### src/rtl/rv_fetch_icache_pkg.sv
// Shared pipeline package: bubble encoding, RV32I major opcodes, fetch FSM
// state type and a word-alignment helper.
// No ports (package).
package rv_pipe_pkg;

  localparam logic [31:0] BUBBLE_INSTR = 32'h0000_0000;

  localparam logic [6:0] OPC_LUI      = 7'b0110111;
  localparam logic [6:0] OPC_AUIPC    = 7'b0010111;
  localparam logic [6:0] OPC_JAL      = 7'b1101111;
  localparam logic [6:0] OPC_JALR     = 7'b1100111;
  localparam logic [6:0] OPC_BRANCH   = 7'b1100011;
  localparam logic [6:0] OPC_LOAD     = 7'b0000011;
  localparam logic [6:0] OPC_STORE    = 7'b0100011;
  localparam logic [6:0] OPC_OP_IMM   = 7'b0010011;
  localparam logic [6:0] OPC_OP       = 7'b0110011;
  localparam logic [6:0] OPC_MISC_MEM = 7'b0001111;

  typedef enum logic [1:0] {
    RUN          = 2'd0,
    FILL         = 2'd1,
    FILL_DISCARD = 2'd2
  } fetch_state_t;

  // Force an address onto a 32-bit word boundary.
  function automatic logic [31:0] word_align(input logic [31:0] addr);
    return {addr[31:2], 2'b00};
  endfunction

endpackage

### src/rtl/rv_fetch_icache_if.sv
// Refill bus between the fetch stage (master) and backing memory (slave).
// Signals:
//   mem_req   master->slave  refill request, held until acknowledged
//   mem_addr  master->slave  word-aligned refill address
//   mem_ack   slave->master  mem_rdata valid, completes the request
//   mem_rdata slave->master  refill word
interface rv_fetch_icache_if;
  logic        mem_req;
  logic [31:0] mem_addr;
  logic        mem_ack;
  logic [31:0] mem_rdata;

  modport master (output mem_req, output mem_addr, input mem_ack, input mem_rdata);
  modport slave  (input mem_req, input mem_addr, output mem_ack, output mem_rdata);
endinterface

### src/rtl/rv_fetch_icache_array.sv
// icache_array: direct-mapped storage, one 32-bit word per line.
// Ports:
//   clock, reset              clock and asynchronous active-high reset
//   rd_idx, rd_tag            combinational lookup address
//   rd_hit, rd_data           lookup result (valid and tag match, line data)
//   wr_en, wr_idx, wr_tag,
//   wr_data                   line write, sets the line valid
//   inval_all                 clear every valid bit at the edge
module icache_array #(
  parameter int LINES = 4,
  parameter int IDX_W = $clog2(LINES),
  parameter int TAG_W = 30 - IDX_W
) (
  input  logic             clock,
  input  logic             reset,
  input  logic [IDX_W-1:0] rd_idx,
  input  logic [TAG_W-1:0] rd_tag,
  output logic             rd_hit,
  output logic [31:0]      rd_data,
  input  logic             wr_en,
  input  logic [IDX_W-1:0] wr_idx,
  input  logic [TAG_W-1:0] wr_tag,
  input  logic [31:0]      wr_data,
  input  logic             inval_all
);

  logic [LINES-1:0] valid_r;
  logic [TAG_W-1:0] tag_r  [LINES];
  logic [31:0]      data_r [LINES];

  // Valid bits: invalidate-all wins over a same-edge write so a discarded
  // refill can never leave a live line behind.
  always_ff @(posedge clock or posedge reset) begin
    if (reset) begin
      valid_r <= {LINES{1'b0}};
    end else if (inval_all) begin
      valid_r <= {LINES{1'b0}};
    end else if (wr_en) begin
      valid_r[wr_idx] <= 1'b1;
    end else begin
      valid_r <= valid_r;
    end
  end

  // Tag and data payload; contents are meaningless until the valid bit is set.
  always_ff @(posedge clock) begin
    if (wr_en) begin
      tag_r[wr_idx]  <= wr_tag;
      data_r[wr_idx] <= wr_data;
    end
  end

  assign rd_hit  = valid_r[rd_idx] && (tag_r[rd_idx] == rd_tag);
  assign rd_data = data_r[rd_idx];

endmodule

### src/rtl/rv_fetch_icache.sv
// rv_fetch_icache: instruction fetch stage with a direct-mapped I-cache and a
// req/ack refill port. Owns the PC, delivers one instruction per cycle on hits.
// Ports:
//   clock, reset                 clock, asynchronous active-high reset
//   redirect_valid, redirect_pc  taken branch/jump target (bits [1:0] ignored)
//   stall                        hold outputs and PC, no lookup
//   invalidate_all               clear all cache valid bits (fence.i)
//   out_valid, out_pc, out_instr registered instruction to decode
//   mem                          refill bus (master side)
//   hit_count, miss_count        lookup statistics, wrap modulo 2^32
module rv_fetch_icache
  import rv_pipe_pkg::*;
#(
  parameter int          LINES    = 4,
  parameter logic [31:0] RESET_PC = 32'h0000_0000
) (
  input  logic                     clock,
  input  logic                     reset,
  input  logic                     redirect_valid,
  input  logic [31:0]              redirect_pc,
  input  logic                     stall,
  input  logic                     invalidate_all,
  output logic                     out_valid,
  output logic [31:0]              out_pc,
  output logic [31:0]              out_instr,
  rv_fetch_icache_if.master        mem,
  output logic [31:0]              hit_count,
  output logic [31:0]              miss_count
);

  localparam int IDX_W = $clog2(LINES);
  localparam int TAG_W = 30 - IDX_W;

  fetch_state_t state_r;
  logic [31:0]  pc_r;
  logic [31:0]  fill_addr_r;
  logic         mem_req_r;
  logic [31:0]  mem_addr_r;

  logic             hit_s;
  logic [31:0]      line_data_s;
  logic             wr_en_s;
  logic [IDX_W-1:0] rd_idx_s;
  logic [TAG_W-1:0] rd_tag_s;
  logic [IDX_W-1:0] wr_idx_s;
  logic [TAG_W-1:0] wr_tag_s;

  assign rd_idx_s = pc_r[2+IDX_W-1:2];
  assign rd_tag_s = pc_r[31:2+IDX_W];
  assign wr_idx_s = fill_addr_r[2+IDX_W-1:2];
  assign wr_tag_s = fill_addr_r[31:2+IDX_W];

  // An invalidate landing on the ack edge discards the returning word.
  assign wr_en_s = (state_r == FILL) && mem.mem_ack && !invalidate_all;

  assign mem.mem_req  = mem_req_r;
  assign mem.mem_addr = mem_addr_r;

  icache_array #(
    .LINES (LINES),
    .IDX_W (IDX_W),
    .TAG_W (TAG_W)
  ) u_array (
    .clock     (clock),
    .reset     (reset),
    .rd_idx    (rd_idx_s),
    .rd_tag    (rd_tag_s),
    .rd_hit    (hit_s),
    .rd_data   (line_data_s),
    .wr_en     (wr_en_s),
    .wr_idx    (wr_idx_s),
    .wr_tag    (wr_tag_s),
    .wr_data   (mem.mem_rdata),
    .inval_all (invalidate_all)
  );

  // Fetch FSM: PC, registered outputs, refill request and statistics.
  always_ff @(posedge clock or posedge reset) begin
    if (reset) begin
      state_r     <= RUN;
      pc_r        <= RESET_PC;
      fill_addr_r <= 32'h0000_0000;
      mem_req_r   <= 1'b0;
      mem_addr_r  <= 32'h0000_0000;
      out_valid   <= 1'b0;
      out_pc      <= 32'h0000_0000;
      out_instr   <= BUBBLE_INSTR;
      hit_count   <= 32'h0000_0000;
      miss_count  <= 32'h0000_0000;
    end else begin
      case (state_r)
        RUN: begin
          if (redirect_valid) begin
            pc_r      <= word_align(redirect_pc);
            out_valid <= 1'b0;
            out_pc    <= 32'h0000_0000;
            out_instr <= BUBBLE_INSTR;
          end else if (stall) begin
            pc_r      <= pc_r;
            out_valid <= out_valid;
          end else if (hit_s) begin
            out_valid <= 1'b1;
            out_pc    <= pc_r;
            out_instr <= line_data_s;
            pc_r      <= pc_r + 32'd4;
            hit_count <= hit_count + 32'd1;
          end else begin
            out_valid   <= 1'b0;
            out_pc      <= 32'h0000_0000;
            out_instr   <= BUBBLE_INSTR;
            mem_req_r   <= 1'b1;
            mem_addr_r  <= pc_r;
            fill_addr_r <= pc_r;
            miss_count  <= miss_count + 32'd1;
            state_r     <= FILL;
          end
        end
        FILL: begin
          // Redirects only retarget the PC; the refill always runs to completion.
          if (redirect_valid) begin
            pc_r <= word_align(redirect_pc);
          end
          if (mem.mem_ack) begin
            mem_req_r <= 1'b0;
            state_r   <= RUN;
          end else if (invalidate_all) begin
            state_r <= FILL_DISCARD;
          end else begin
            state_r <= FILL;
          end
        end
        FILL_DISCARD: begin
          if (redirect_valid) begin
            pc_r <= word_align(redirect_pc);
          end
          if (mem.mem_ack) begin
            mem_req_r <= 1'b0;
            state_r   <= RUN;
          end else begin
            state_r <= FILL_DISCARD;
          end
        end
        default: begin
          state_r   <= RUN;
          mem_req_r <= 1'b0;
          out_valid <= 1'b0;
          out_instr <= BUBBLE_INSTR;
        end
      endcase
    end
  end

endmodule

### src/flat_wrapper.sv
// flat-port wrapper written by rule: the top's interface ports become plain ports
module rv_fetch_icache_flat import rv_pipe_pkg::*;
#(
  parameter int          LINES    = 4,
  parameter logic [31:0] RESET_PC = 32'h0000_0000
)
  (clock, reset, redirect_valid, redirect_pc, stall, invalidate_all, out_valid, out_pc, out_instr, hit_count, miss_count, mem_mem_req, mem_mem_addr, mem_mem_ack, mem_mem_rdata);
  rv_fetch_icache_if mem_i ();
  input  logic clock;
  input  logic reset;
  input  logic redirect_valid;
  input  logic [31:0] redirect_pc;
  input  logic stall;
  input  logic invalidate_all;
  output logic out_valid;
  output logic [31:0] out_pc;
  output logic [31:0] out_instr;
  output logic [31:0] hit_count;
  output logic [31:0] miss_count;
  output wire logic [$bits(mem_i.mem_req)-1:0] mem_mem_req;
  output wire logic [$bits(mem_i.mem_addr)-1:0] mem_mem_addr;
  input wire logic [$bits(mem_i.mem_ack)-1:0] mem_mem_ack;
  input wire logic [$bits(mem_i.mem_rdata)-1:0] mem_mem_rdata;
  assign mem_mem_req = mem_i.mem_req;
  assign mem_mem_addr = mem_i.mem_addr;
  assign mem_i.mem_ack = mem_mem_ack;
  assign mem_i.mem_rdata = mem_mem_rdata;
  rv_fetch_icache #(.LINES(LINES), .RESET_PC(RESET_PC)) u_core (.clock(clock), .reset(reset), .redirect_valid(redirect_valid), .redirect_pc(redirect_pc), .stall(stall), .invalidate_all(invalidate_all), .out_valid(out_valid), .out_pc(out_pc), .out_instr(out_instr), .mem(mem_i), .hit_count(hit_count), .miss_count(miss_count));
endmodule
### config.mk
export PLATFORM = ihp-sg13g2
export DESIGN_NAME = rv_fetch_icache_flat
export DESIGN_NICKNAME = d
export VERILOG_FILES = /design/src/rtl/rv_fetch_icache_pkg.sv /design/src/rtl/rv_fetch_icache_if.sv /design/src/rtl/rv_fetch_icache_array.sv /design/src/rtl/rv_fetch_icache.sv /design/src/flat_wrapper.sv
export SDC_FILE = /design/constraint.sdc
export NUM_CORES = 1
export LEC_CHECK = 0
export BUFFER_PORTS_ARGS = -buffer_cell sg13g2_buf_2
export CAP_MARGIN = 20
export CORE_MARGIN = 20
export CORE_UTILIZATION = 50
export CTS_CLUSTER_SIZE = 6
export DETAILED_ROUTE_END_ITERATION = 12
export PLACE_DENSITY = 0.72
export SYNTH_ARGS = -nofsm -noshare
export SYNTH_HDL_FRONTEND = slang
export SYNTH_SLANG_ARGS = --single-unit
### constraint.sdc
create_clock -name clock -period 6.9 [get_ports clock]
set_clock_uncertainty 0.15 [all_clocks]
set_input_delay 1.38 -clock clock [delete_from_list [all_inputs] [get_ports clock]]
set_output_delay 1.38 -clock clock [all_outputs]
set_load 0.005 [all_outputs]
Word-level counts from Yosys, hierarchy flattened

Memory sizes are Yosys's and may differ from the RTL's.
Cells that the tools add are included.

Bits of input ports: 70
Register bits: 200
Memories: 2
Memory bits (writable): 240
Logic and storage cells: 86
Output and inout port bits: 162

Multiplexer cells: 36
Equal/unequal tests: 11
Magnitude comparators: 3
Bitwise logic cells: 5
Reductions and logical operators: 16
$add $sub $neg: 3

Memory list:

| memory                | depth | bits a word | rd ports | clocked after Yosys merged registers in | wr ports | line                        | source |
|---|---|---|---|---|---|---|---|
| u_core.u_array.data_r | 4     | 32          | 1        | 0                                       | 1        | rv_fetch_icache_array.sv:29 | `logic [31:0] data_r [LINES];` |
| u_core.u_array.tag_r  | 4     | 28          | 1        | 0                                       | 1        | rv_fetch_icache_array.sv:28 | `logic [TAG_W-1:0] tag_r [LINES];` |

Operators by type and width:

| kind                  | number |
|---|---|
| $mux 32               | 10 |
| $pmux 32 s2           | 2 |
| $add 32x1->32 const B | 2 |
| $add 32x3->32 const B | 1 |
| $eq 28x28->1          | 1 |
| $reduce_and 4->1      | 4 |
| $mux 2                | 6 |
| $mux 1                | 11 |
| $mux 4                | 2 |
| $ne 2x2->1 const B    | 4 |
| $lt 2x3->1 const B    | 2 |
| $pmux 2 s3            | 1 |
| $logic_and 1x1->1     | 4 |
| $ne 2x1->1 const B    | 2 |
| $not 1->1             | 4 |
| $or 4x4->4            | 1 |
| $pmux 1 s2            | 2 |
| $reduce_and 2->1      | 2 |
| $reduce_bool 2->1     | 2 |
| $ne 3x2->1 const B    | 1 |
| $ne 3x3->1 const B    | 1 |
| $reduce_and 3->1      | 1 |
| $bmux 1 s2            | 1 |
| $demux 1 s2           | 1 |
| 6 further kinds       | 6 |

Longest topological paths before layout

Gate-level depths: netlist of run 1.

Depth in word-level cells: 7
Mapped depth: 16
Mapped depth without buffers: 9

Modules after synthesis

From an unflattened synthesis of run 1, not the netlist that was laid out.

Cell total of the unflattened synthesis: 1,550
Area, all modules: 35,925.8 um^2

Modules (own cells, without submodules):

| module          | seq. area each (um^2) | area an instance (um^2) | times used | cells an instance |
|---|---|---|---|---|
| icache_array    | 11,953.3              | 20,498.8                | 1          | 728 |
| rv_fetch_icache | 9,307.9               | 15,427.0                | 1          | 822 |

Least setup slack after synthesis of run 1

OpenSTA, ideal clock, no wires.

Path kind: input to register
From: in stall
To: reg u_core.miss_count[30]
Data arrival time: 2,951 ps
Path buffers: 5
Setup time: 127 ps
Required time: 6,623 ps
Setup slack: 3,672 ps
Stages on the path: 14
Path through: nor2b_1 > and4_1 > buf_8 > and4_1 > buf_4 > and4_1 > and4_1 > buf_8 > and4_1 > nand3_1 > buf_4 > buf_16 > nor3_2 > xnor2_1

Longest elaborated chain between the ends: 2

Ends and longest elaborated chain:

| item                              | line                   | source |
|---|---|---|
| from (decl)                       | flat_wrapper.sv:13     | `input logic stall;` |
| $not 1->1 (no source line)        | --                     |  |
| $reduce_and 4->1 (no source line) | --                     |  |
| to (signal assigned)              | rv_fetch_icache.sv:114 | `miss_count <= miss_count + 32'd1;` |
| to (decl)                         | rv_fetch_icache.sv:28  | `output logic [31:0] miss_count` |

Every way passes these cells.
A chain may end at the register's enable or synchronous reset.

Worst setup path in the final report of run 1

From: reg u_core.pc_r[2]
To: reg u_core.out_instr[3]

Longest elaborated chain between the ends: 7
Elaborated cells on any way between the ends: 10
Classes of those cells: eq/ne: 1; mux: 6; reduce/logical: 1; memory: 2

Ends and longest elaborated chain:

| item                                       | line                        | source |
|---|---|---|
| from (decl)                                | rv_fetch_icache.sv:35       | `logic [31:0] pc_r;` |
| from (signal assigned)                     | rv_fetch_icache.sv:94       | `pc_r <= word_align(redirect_pc);` |
| from (signal assigned)                     | rv_fetch_icache.sv:99       | `pc_r <= pc_r;` |
| from (signal assigned)                     | rv_fetch_icache.sv:105      | `pc_r <= pc_r + 32'd4;` |
| $mem_v2 4x28 or $bmux 1 s2 (tied branches) | --                          |  |
| $eq 28x28->1 or $mux 1 (tied branches)     | rv_fetch_icache_array.sv:53 | `assign rd_hit = valid_r[rd_idx] && (tag_r[rd_idx] == rd_tag);` |
| $logic_and 1x1->1                          | rv_fetch_icache_array.sv:53 |  |
| $mux 32 (*)                                | rv_fetch_icache.sv:101      | `end else if (hit_s) begin` |
| $mux 32 (*)                                | rv_fetch_icache.sv:98       | `end else if (stall) begin` |
| $mux 32 (*)                                | rv_fetch_icache.sv:93       | `if (redirect_valid) begin` |
| $pmux 32 s2 (*)                            | rv_fetch_icache.sv:91       | `case (state_r)` |
| to (signal assigned)                       | rv_fetch_icache.sv:104      | `out_instr <= line_data_s;` |
| to (decl)                                  | rv_fetch_icache.sv:25       | `output logic [31:0] out_instr,` |

Every way passes the cells marked *; elsewhere a longest branch is shown, timed or not. The select of a mux whose other input is x is not followed.

==> results.json, run 1 <==
{
  "rsz0062_at_grt": "false",
  "hpwl_um": 53850,
  "final_hold_viol_count": 0,
  "cts_sinks": 434,
  "first_global_vias": 14080,
  "dr.pass1.iters": 4,
  "violations": "max-fanout violations",
  "drv_fanout": 1,
  "rows": 70,
  "cap_violations": 0,
  "metal3WireLength_um": 31550,
  "wl_um": 70340,
  "gp_congestion": 0.5539,
  "path_max_fanout": 8,
  "clock_path_buffers": 3,
  "syn_area_sq_um": 36400,
  "wl_metal2_um": 37270,
  "wl_metal4_um": 1510,
  "regToRegStartpoint": "u_core.pc_r[2]",
  "cpMaxStageDelayCell": "nor2_1",
  "syn2layout_area_growth_pct": 20.83,
  "status": "finished, violations left",
  "fin_nets": 2182,
  "synth_most_common_cell": "dfrbpq_1",
  "drt-initial-drc-count": 657,
  "grt_pass1_wl_um": 106600,
  "min_path_type": "reg2reg",
  "postCtsSetupBuffers": 0,
  "fmax_mhz": 242.1,
  "maxSlewViolCount": 0,
  "crit_top_cell": "buf_1",
  "grt_max_degree": 17,
  "ys_top_cells_by_area": "dfrbpq_1, mux2_1, mux4_1, xnor2_1, buf_1",
  "critPathCaptureType": "register",
  "numCtsBuffers": 90,
  "htreeDepth": 4,
  "n_antenna_cell": 0,
  "worst_slack_ps": 2769,
  "post_cts_resized": 0,
  "start_util_pct": 51.08,
  "critPathLaunchType": "register",
  "io_pins": 232,
  "post-route-min-period_ps": 4131,
  "cp_cell_sequence": "buf_1 -> buf_1 -> buf_1 -> mux4_1 -> xnor2_1 -> nand4_1 -> a221oi_1 -> and3_1 -> nand3_1 -> nor2_1 -> buf_1 -> buf_1 -> buf_1 -> buf_1 -> a22oi_1 -> inv_1",
  "p_leak_nw": 2045,
  "arrival_ps": 4260,
  "yosys.area.top_type_share_pct": 58.42,
  "die_h_um": 309.8,
  "nFillCells": 3346,
  "via_per_inst": 6.150,
  "clk_latency_ps": 410,
  "core_area_sq_um": 71250,
  "r2r_setup_slack_ps": 2770,
  "required_ps": 7030,
  "io_buffer_count": 225,
  "timing.final.crit_share_pct": 59.87,
  "drive_gt1_share_pct": 15.63,
  "max_stage_delay_ps": 490,
  "hold_start": "u_core.miss_count[31]",
  "grt_usage_pct": 9.439,
  "cts-root-buf": "buf_8",
  "fin_util_pct": 61.72,
  "max_slew_margin_pct": 76.09,
  "pre_cts_ws_ps": 2774,
  "netlist_instances": 1584,
  "gr-total-overflow": 0,
  "taps": 0,
  "ys_ff_latch": 434,
  "antenna_violating_nets_post_route": 0,
  "tritoncts": "built",
  "avgSynthCellArea_sq_um": 22.98,
  "tightest_slew_ps": 599.5,
  "synth_warnings": 1,
  "power.density_nw_per_um2": 196.3,
  "totalPowerFinal_mw": 8.633,
  "synth_commonest_cells": "dfrbpq_1, mux2_1, buf_1",
  "peakVddDrop_v": 0.002149,
  "wl_per_cell_um": 33.21,
  "crit_start": "u_core.pc_r[2]",
  "setup_violations": 0,
  "crit_type": "reg2reg",
  "ys_types": 36,
  "ys_seq_area_share_pct": 58.42,
  "holdBufCountCts": 0,
  "antenna_found_initial": 0,
  "dieArea_sq_um": 95970,
  "fp.dieW_um": 309.8,
  "clk_pin_slew_ps": 30,
  "vias": 13030,
  "drc_errors": 0,
  "tns_ps": 0,
  "synth_flop_cell": "dfrbpq_1",
  "synth_area_leader_cell": "dfrbpq_1"
}
-- where the power goes --
part / switching (mW) / total, mW / internal (mW)
Combinational: 0.419 / 1.06 / 0.638
Clock: 0.852 / 2.88 / 2.03
Sequential: 0.340 / 4.70 / 4.36
Total: 1.61 / 8.63 / 7.02
-- routing by layer --
| layer | GRT usage (%) | share of wire [%] |
|---|---|---|
| Metal5 | 0 | 0 |
| Metal4 | 0.1408 | 2.1 |
| Metal3 | 15.51 | 45 |
| Metal2 | 22.84 | 53 |
-- worst paths after layout --
kind,to,cells past startpoint
max,u_core.out_instr[3],16
min,u_core.miss_count[31],1
max reg2reg,u_core.out_instr[3],16
min reg2reg,u_core.miss_count[31],1
max in group asynchronous,u_core.out_pc[5],7
min in group asynchronous,u_core.hit_count[19],2
-- worst max-delay path: cells and delay by family, from the launching register on --
kind	cells	cell delay (ps)
muxes	1	330
xor gates and xnor gates	1	140
and+or+nand+nor	4	970
DFF	1	320
buffers and inverters	8	1860
AOI/OAI and AO/OA	2	210
-- metrics by stage --
step	cells	cell area, sq um	hold WS (ps)
5_1_grt	2118	43980	142.4
3_5_place_dp	2020	39590	117.2
3_3_place_gp	2020	39590	117.1
4_1_cts	2118	43980	128.6
2_1_floorplan	1826	38150	113.5
6_report	2118	43980	125.2
-- state kept, by name (all words and copies together), names as in the netlist --
register,count
u_core.mem.mem_req,1
u_core.out_valid,1
u_core.pc_r,30
u_core.miss_count,32
u_core.hit_count,32
u_core.out_pc,30
u_core.u_array.valid_r,4
u_core.mem.mem_addr,30
u_core.out_instr,32
u_core.u_array.tag_r,112
u_core.state_r,2
u_core.u_array.data_r,128
-- cells in the final DEF (no fill, tap or decap) --
cell type,netlist,final
xnor2_1,66,66
dfrbpq_1,434,434
nor2_1,35,35
nand4_1,30,30
and2_1,16,16
a21oi_1,25,25
tiehi,1,240
buf_1,130,143
and3_1,5,5
nand2b_1,26,26
buf_2,20,225
nor2_2,1,1
nand2_1,62,62
inv_4,0,1
or2_1,12,12
nor2b_1,38,38
mux4_1,50,50
xor2_1,16,16
buf_16,2,96
a21o_1,36,36
tielo,1,4
nor4_1,2,2
o21ai_1,51,51
nand3_1,36,36
buf_8,12,1
nor4_2,2,2
nand2_2,1,1
or3_1,2,2
nor3_2,3,3
a22oi_1,61,61
inv_2,1,1
and4_1,15,15
a221oi_1,2,2
mux2_1,299,299
inv_1,72,72
nor3_1,9,9
-- cell families (layout without fill, tap and decap cells) --
logic type | count (synthesis) | in the layout | synth area share [%]
flops | 434 | 434 | 58.42
mux | 349 | 349 | 20.14
simple gates | 295 | 295 | 7.463
buf+inv | 247 | 539 | 5.614
compound gates | 175 | 175 | 5.049
xor+xnor | 82 | 82 | 3.271
other cells | 2 | 244 | 0.03988
-- area by class of cell --
| type | count | area, sq um | area share, % |
|---|---|---|---|
| clock buffers | 97 | 4378 | 9.956 |
| clock inverters | 1 | 10.89 | 0.02476 |
| inverters | 73 | 399.2 | 0.9077 |
| multi-input cells | 901 | 13080 | 29.74 |
| flip-flops and latches | 434 | 21260 | 48.35 |
| tie cells | 244 | 1771 | 4.027 |
| repair buffers | 368 | 3079 | 7.002 |
Note: power is estimated with default switching activity, not from simulation.
==> inputs of run 2 (changes only) <==
Settings changed: ABC_AREA set to 1, PLACE_DENSITY 0.72 to 0.75.
Clock period 6.9 ns to 3.55 ns, I/O delays scaled along.
==> run 2 against run 1 <==
  * The flow still finishes with violations (max-fanout violations)
  * First-iteration DRC count is 30% higher
  * Largest power group unchanged
  * Sequential share of layout area is 0.46 points lower
  * Global-route usage grew 0.93 points
  * Highest routed layer is now Metal5
  * Die area down 1.3%
  * Critical endpoint is now u_core.hit_count[29]
  * Synthesized cell count up 33%
==> results.json, run 2 <==
{
  "switching_power_mw": 3.703,
  "wl_um": 76300,
  "grt_pass1_wl_um": 116500,
  "path_max_fanout": 8,
  "start_util_pct": 50.65,
  "core_area_sq_um": 70740,
  "grt_max_degree": 17,
  "min_path_type": "reg2reg",
  "most-common-layout-cells": "dfrbpq_1, nand2_1, o21ai_1",
  "largest_reg_flops": 128,
  "clock_path_buffers": 3,
  "ys_types": 34,
  "reg2reg_to": "u_core.hit_count[29]",
  "postCtsSetupBuffers": 0,
  "dr.pass1.iters": 5,
  "tightest_slew_ps": 567.4,
  "final_common_cell": "dfrbpq_1",
  "numCtsBuffers": 90,
  "swShare_pct": 21.85,
  "arrival_ps": 3290,
  "synth_area_leader_cell": "dfrbpq_1",
  "final_hold_viol_count": 0,
  "wl_per_cell_um": 27.90,
  "yosys.area.top_type_share_pct": 59.34,
  "fin_nets": 2799,
  "violations": "max-fanout violations",
  "crit_type": "reg2reg",
  "rows": 70,
  "hpwl_um": 58540,
  "power.density_nw_per_um2": 381.7,
  "peakVddDrop_v": 0.009467,
  "required_ps": 3690,
  "hold_start": "u_core.hit_count[31]",
  "fin_util_pct": 62.76,
  "timing.final.crit_share_pct": 88.79,
  "ys_seq_area_share_pct": 59.34,
  "holdBufCountCts": 0,
  "clk_pin_slew_ps": 20,
  "synth_most_common_cell": "dfrbpq_1",
  "syn2layout_area_growth_pct": 23.92,
  "final_cells": 2735,
  "reg2regPathDepth": 20,
  "die_h_um": 307.7,
  "reg_top3": "u_core.u_array.data_r: 128 flops, u_core.u_array.tag_r: 112 flops",
  "max_slew_margin_pct": 77.37,
  "p_leak_nw": 1953,
  "regMostFlops": "u_core.u_array.data_r",
  "cap_violations": 0,
  "hold-path-endpoint": "u_core.hit_count[31]",
  "critPathCaptureType": "register",
  "gp_congestion": 0.5430,
  "fmax_mhz": 317.3,
  "rsz0062_at_grt": "false",
  "ys_top_cells_by_area": "dfrbpq_1, o21ai_1, nand2_1, nor2_1, buf_1",
  "synth_warnings": 1,
  "netlist_instances": 2106,
  "drv_fanout": 1,
  "taps": 0,
  "via_per_inst": 6.036,
  "antenna_violating_nets_post_route": 0,
  "grt_usage_pct": 10.37,
  "ys_ff_latch": 434,
  "totalPowerFinal_mw": 16.95,
  "dp_cells": 2637,
  "drive_gt1_share_pct": 13.35,
  "gr-total-overflow": 0,
  "cts-root-buf": "buf_8",
  "syn_area_sq_um": 35830,
  "io_pins": 232,
  "drc_errors": 0,
  "worstHoldPathCells": 1,
  "dieArea_sq_um": 94680,
  "seq_power_share_pct": 52.6,
  "combPwrFrac_pct": 14.3,
  "clockPowerShare_pct": 33.1,
  "status": "finished, violations left",
  "setup_violations": 0,
  "htreeDepth": 4,
  "maxSlewViolCount": 0,
  "r2r_setup_slack_ps": 400,
  "post_cts_resized": 0,
  "cts_sinks": 434,
  "tns_ps": 0,
  "tritoncts": "built",
  "critPathLaunchType": "register",
  "first_global_vias": 16580,
  "internal_power_mw": 13.24,
  "drt-initial-drc-count": 853,
  "avgSynthCellArea_sq_um": 17.01,
  "n_antenna_cell": 0,
  "synth_commonest_cells": "dfrbpq_1, nand2_1, o21ai_1",
  "synth_flop_cell": "dfrbpq_1",
  "post-route-min-period_ps": 3152,
  "fp.dieW_um": 307.7,
  "io_buffer_count": 225,
  "regToRegStartpoint": "u_core.pc_r[2]",
  "clk_latency_ps": 410,
  "antenna_found_initial": 0,
  "vias": 16510
}
==> run 2: changes by cell type in the layout (fill, tap and decap cells not counted), sizes merged, moves of 36 or more <==
cell,previous run,this run
a221oi,2,38
nor2,36,140
inv,74,157
mux2,299,11
nor3,12,85
o21ai,51,364
mux4,50,0
nand2,63,403
buf,465,538
==> run 2: cell families (layout without fill, tap and decap cells) <==
family / Yosys count / in the layout / share of synthesized area [%]
simple gates: 771 / 771 / 17.38
compound gates: 507 / 507 / 13.93
flops: 434 / 434 / 59.34
buf+inv: 308 / 695 / 5.798
xor+xnor: 73 / 73 / 2.957
mux: 11 / 11 / 0.5570
other cells: 2 / 244 / 0.04051
==> run 2: how the worst max path moves through the flow <==
stage                           endpoint  slack, ps      startpoint  cells after the start
global route        u_core.hit_count[29]         40  u_core.pc_r[2]                     21
finish              u_core.hit_count[29]        400  u_core.pc_r[2]                     20
detailed placement  u_core.hit_count[29]        400  u_core.pc_r[2]                     20
CTS                 u_core.hit_count[29]        370  u_core.pc_r[2]                     20
floorplan            u_core.hit_count[0]        810           reset                      1
global placement    u_core.hit_count[29]        440  u_core.pc_r[2]                     19
==> run 2: routing by layer <==
metal   GRT usage, %  wire length [um]  vias to the layer above
Metal1             -                 -                     8348
Metal2         26.22             41000                     7771
Metal3         15.94             32400                      385
Metal4        0.4119              2903                        4
Metal5             0                 3                        -
==> run 2: area by class of cell <==
class / instances / area, sq um
clock buffers: 97 / 4378
fillers: 3453 / 26340
flip-flops and latches: 434 / 21260
repair buffers: 441 / 3636
tie cells: 244 / 1771
multi-input cells: 1362 / 12480
inverters: 156 / 865.5
clock inverters: 1 / 10.89
==> run 2: critical path, stage by stage (launching register included) <==
cell      delay [ps]
dfrbpq_1         280
buf_1            210
buf_1            190
buf_1            210
nand2b_1          90
o21ai_1           70
o21ai_1           90
xnor2_1          140
nor4_1           170
nand2_1           80
nor2_1            60
nand2_1          140
nor2_2           160
inv_4             80
nor2_2           150
inv_1            150
nor2_1           140
nand2_2          100
nor3_2           120
nand4_1          140
xnor2_1          110
==> run 2: through the flow <==
step                hold WS, ps  cell area (sq um)  worst slack, ps
detailed placement        125.9              40010            398.7
CTS                       133.3              44400            372.7
global route              147.4              44400            41.34
global placement          119.3              40010            438.5
floorplan                 115.7              37590            810.8
finish                    130.5              44400            398.1
==> run 2: power groups by stage <==
| stage | logic [mW] | registers, mW | clock network [mW] |
|---|---|---|---|
| global placement | 2.31 | 8.91 | 0 |
| finish | 2.43 | 8.92 | 5.61 |
| detailed placement | 2.38 | 8.95 | 0 |
| CTS | 2.42 | 8.91 | 5.63 |
| global route | 2.71 | 9.00 | 5.83 |
| floorplan | 1.67 | 8.75 | 0 |
==> inputs of run 3 (changes only) <==
Clock period 3.55 ns to 2.6 ns, I/O delays scaled along.
==> run 3 against run 2 <==
  * The flow still finishes with violations (max-fanout violations)
  * Die area is the same
  * Sequential power rose by 37%
  * Critical path depth is 1 higher
  * Count of clock-buffer cells in the layout unchanged
  * Wire length grew 3.3%
  * Flip-flop and latch count unchanged
  * Worst hold slack worse by 5.1 ps
  * Final area up 3.5%
  * Power up 39%
  * Global-route usage grew 0.10 points
  * Register-to-register slack got worse by 390 ps
  * Critical endpoint is now u_core.pc_r[28]
  * Largest cell class unchanged
==> results.json, run 3 (synthesis results as in run 2) <==
{
  "final_cells": 2847,
  "arrival_ps": 2730,
  "hpwl_um": 60050,
  "cp_cell_sequence": "buf_2 -> nand2_2 -> buf_1 -> nor3_2 -> nand4_1 -> nor3_2 -> nand4_1 -> buf_2 -> nor3_2 -> nand4_1 -> nor3_2 -> nand4_1 -> buf_1 -> buf_2 -> nor2_2 -> nand2_2 -> o21ai_1 -> nand2_1 -> nand2_1 -> nand2b_1 -> nand2_1",
  "violations": "max-fanout violations",
  "syn2layout_area_growth_pct": 28.20,
  "grt_pass1_wl_um": 117500,
  "tightest_slew_ps": 488.8,
  "power.density_nw_per_um2": 511.7,
  "vias": 17050,
  "die_h_um": 307.7,
  "worst_slack_ps": 11.64,
  "io_buffer_count": 225,
  "wl_um": 78830,
  "wl_metal4_um": 3456,
  "grt_max_degree": 17,
  "fmax_mhz": 386.3,
  "io_pins": 232,
  "clk_latency_ps": 400,
  "final_hold_viol_count": 0,
  "dp_cells": 2710,
  "cts_sinks": 434,
  "setup_violations": 0,
  "top_layer_used": "Metal5",
  "fin_util_pct": 64.94,
  "status": "finished, violations left",
  "start_util_pct": 50.65,
  "dr.pass1.iters": 5,
  "drc_errors": 0,
  "first_global_vias": 16760,
  "antenna_found_initial": 0,
  "clock_path_buffers": 3,
  "fin_nets": 2911,
  "drv_fanout": 1,
  "crit_type": "reg2reg",
  "cap_violations": 0,
  "min_path_type": "reg2reg",
  "n_antenna_cell": 0,
  "wl_metal2_um": 42660,
  "rows": 70,
  "gr-total-overflow": 0,
  "placed_area_sq_um": 40910,
  "path_max_fanout": 3,
  "tritoncts": "built",
  "core_area_sq_um": 70740,
  "rsz0062_at_grt": "true",
  "final_common_cell": "dfrbpq_1",
  "post-route-min-period_ps": 2588,
  "max_stage_delay_ps": 210,
  "dieArea_sq_um": 94680,
  "taps": 0,
  "p_leak_nw": 1888,
  "via_per_inst": 5.987,
  "antenna_violating_nets_post_route": 0,
  "drive_gt1_share_pct": 16.93,
  "reg_top3": "u_core.u_array.data_r: 128 flops, u_core.u_array.tag_r: 112 flops",
  "whs_ps": 125.4,
  "clk_pin_slew_ps": 20,
  "gp_congestion": 0.5429,
  "wl_per_cell_um": 27.69,
  "drt-initial-drc-count": 999,
  "most-common-layout-cells": "dfrbpq_1, nand2_1, o21ai_1",
  "max_slew_margin_pct": 80.51,
  "largest_reg_flops": 128,
  "pre_cts_ws_ps": -149.9,
  "numCtsBuffers": 90,
  "metal3WireLength_um": 32690,
  "design_area_sq_um": 45940,
  "peakVddDrop_v": 0.01056,
  "critPathLaunchType": "register",
  "grt_usage_pct": 10.47,
  "timing.final.crit_share_pct": 99.55,
  "critPathCaptureType": "register",
  "required_ps": 2740,
  "regMostFlops": "u_core.u_array.data_r",
  "cpMaxStageDelayCell": "dfrbpq_2",
  "cts-root-buf": "buf_8",
  "htreeDepth": 4,
  "fp.dieW_um": 307.7,
  "maxSlewViolCount": 0
}
-- run 3: timing repair --
item | 4_1_cts | 5_1_grt
setup buffers | 2 | 38
resized for setup | 3 | 70
endpoints found under the setup margin | 43 | 161
pin swaps | 2 | 32
hold buffers | 0 | 0
cloned | 0 | 0
-- run 3: layout make-up --
cell class | count | area, sq um
sequential | 434 | 21280
inverter | 156 | 876.4
multi-input combinational | 1362 | 12680
fill | 3387 | 24800
timing repair buffer | 553 | 4948
tie | 244 | 1771
clock buffer | 97 | 4378
clock inverter | 1 | 10.89
-- run 3: worst paths after layout --
kind                            slack, ps  cells past startpoint                      end                 start
worst min register to register        130                      1     u_core.hit_count[31]  u_core.hit_count[31]
min in group asynchronous             270                      2     u_core.hit_count[25]                 reset
worst max register to register         10                     21          u_core.pc_r[28]        u_core.pc_r[2]
worst min-delay path                  130                      1     u_core.hit_count[31]  u_core.hit_count[31]
max in group asynchronous            1370                      5  u_core.mem.mem_addr[29]                 reset
worst max-delay path                   10                     21          u_core.pc_r[28]        u_core.pc_r[2]
-- run 3: where the power goes --
part           switching [mW]  internal, mW
logic                    2.18          1.47
clock network            2.28          5.38
registers               0.736          11.5
-- run 3: metal layers --
metal	track usage [%]	vias to the layer above
Metal4	0.1765	4
Metal3	15.89	507
Metal5	0	-
Metal2	26.97	7952
Metal1	-	8582
-- run 3: critical path, delay by kind of cell, from the launching register on --
family | cells | cell delay [ps]
compound gates | 1 | 100
buf+inv | 5 | 500
flops | 1 | 210
simple gates | 15 | 1520
-- run 3: per-stage QoR --
stage	total power, mW	setup TNS, ps
2_1_floorplan	14.22	0
3_3_place_gp	15.49	-137.0
3_5_place_dp	15.68	-894.0
4_1_cts	23.38	0
5_1_grt	24.33	-1888
6_report	23.51	0
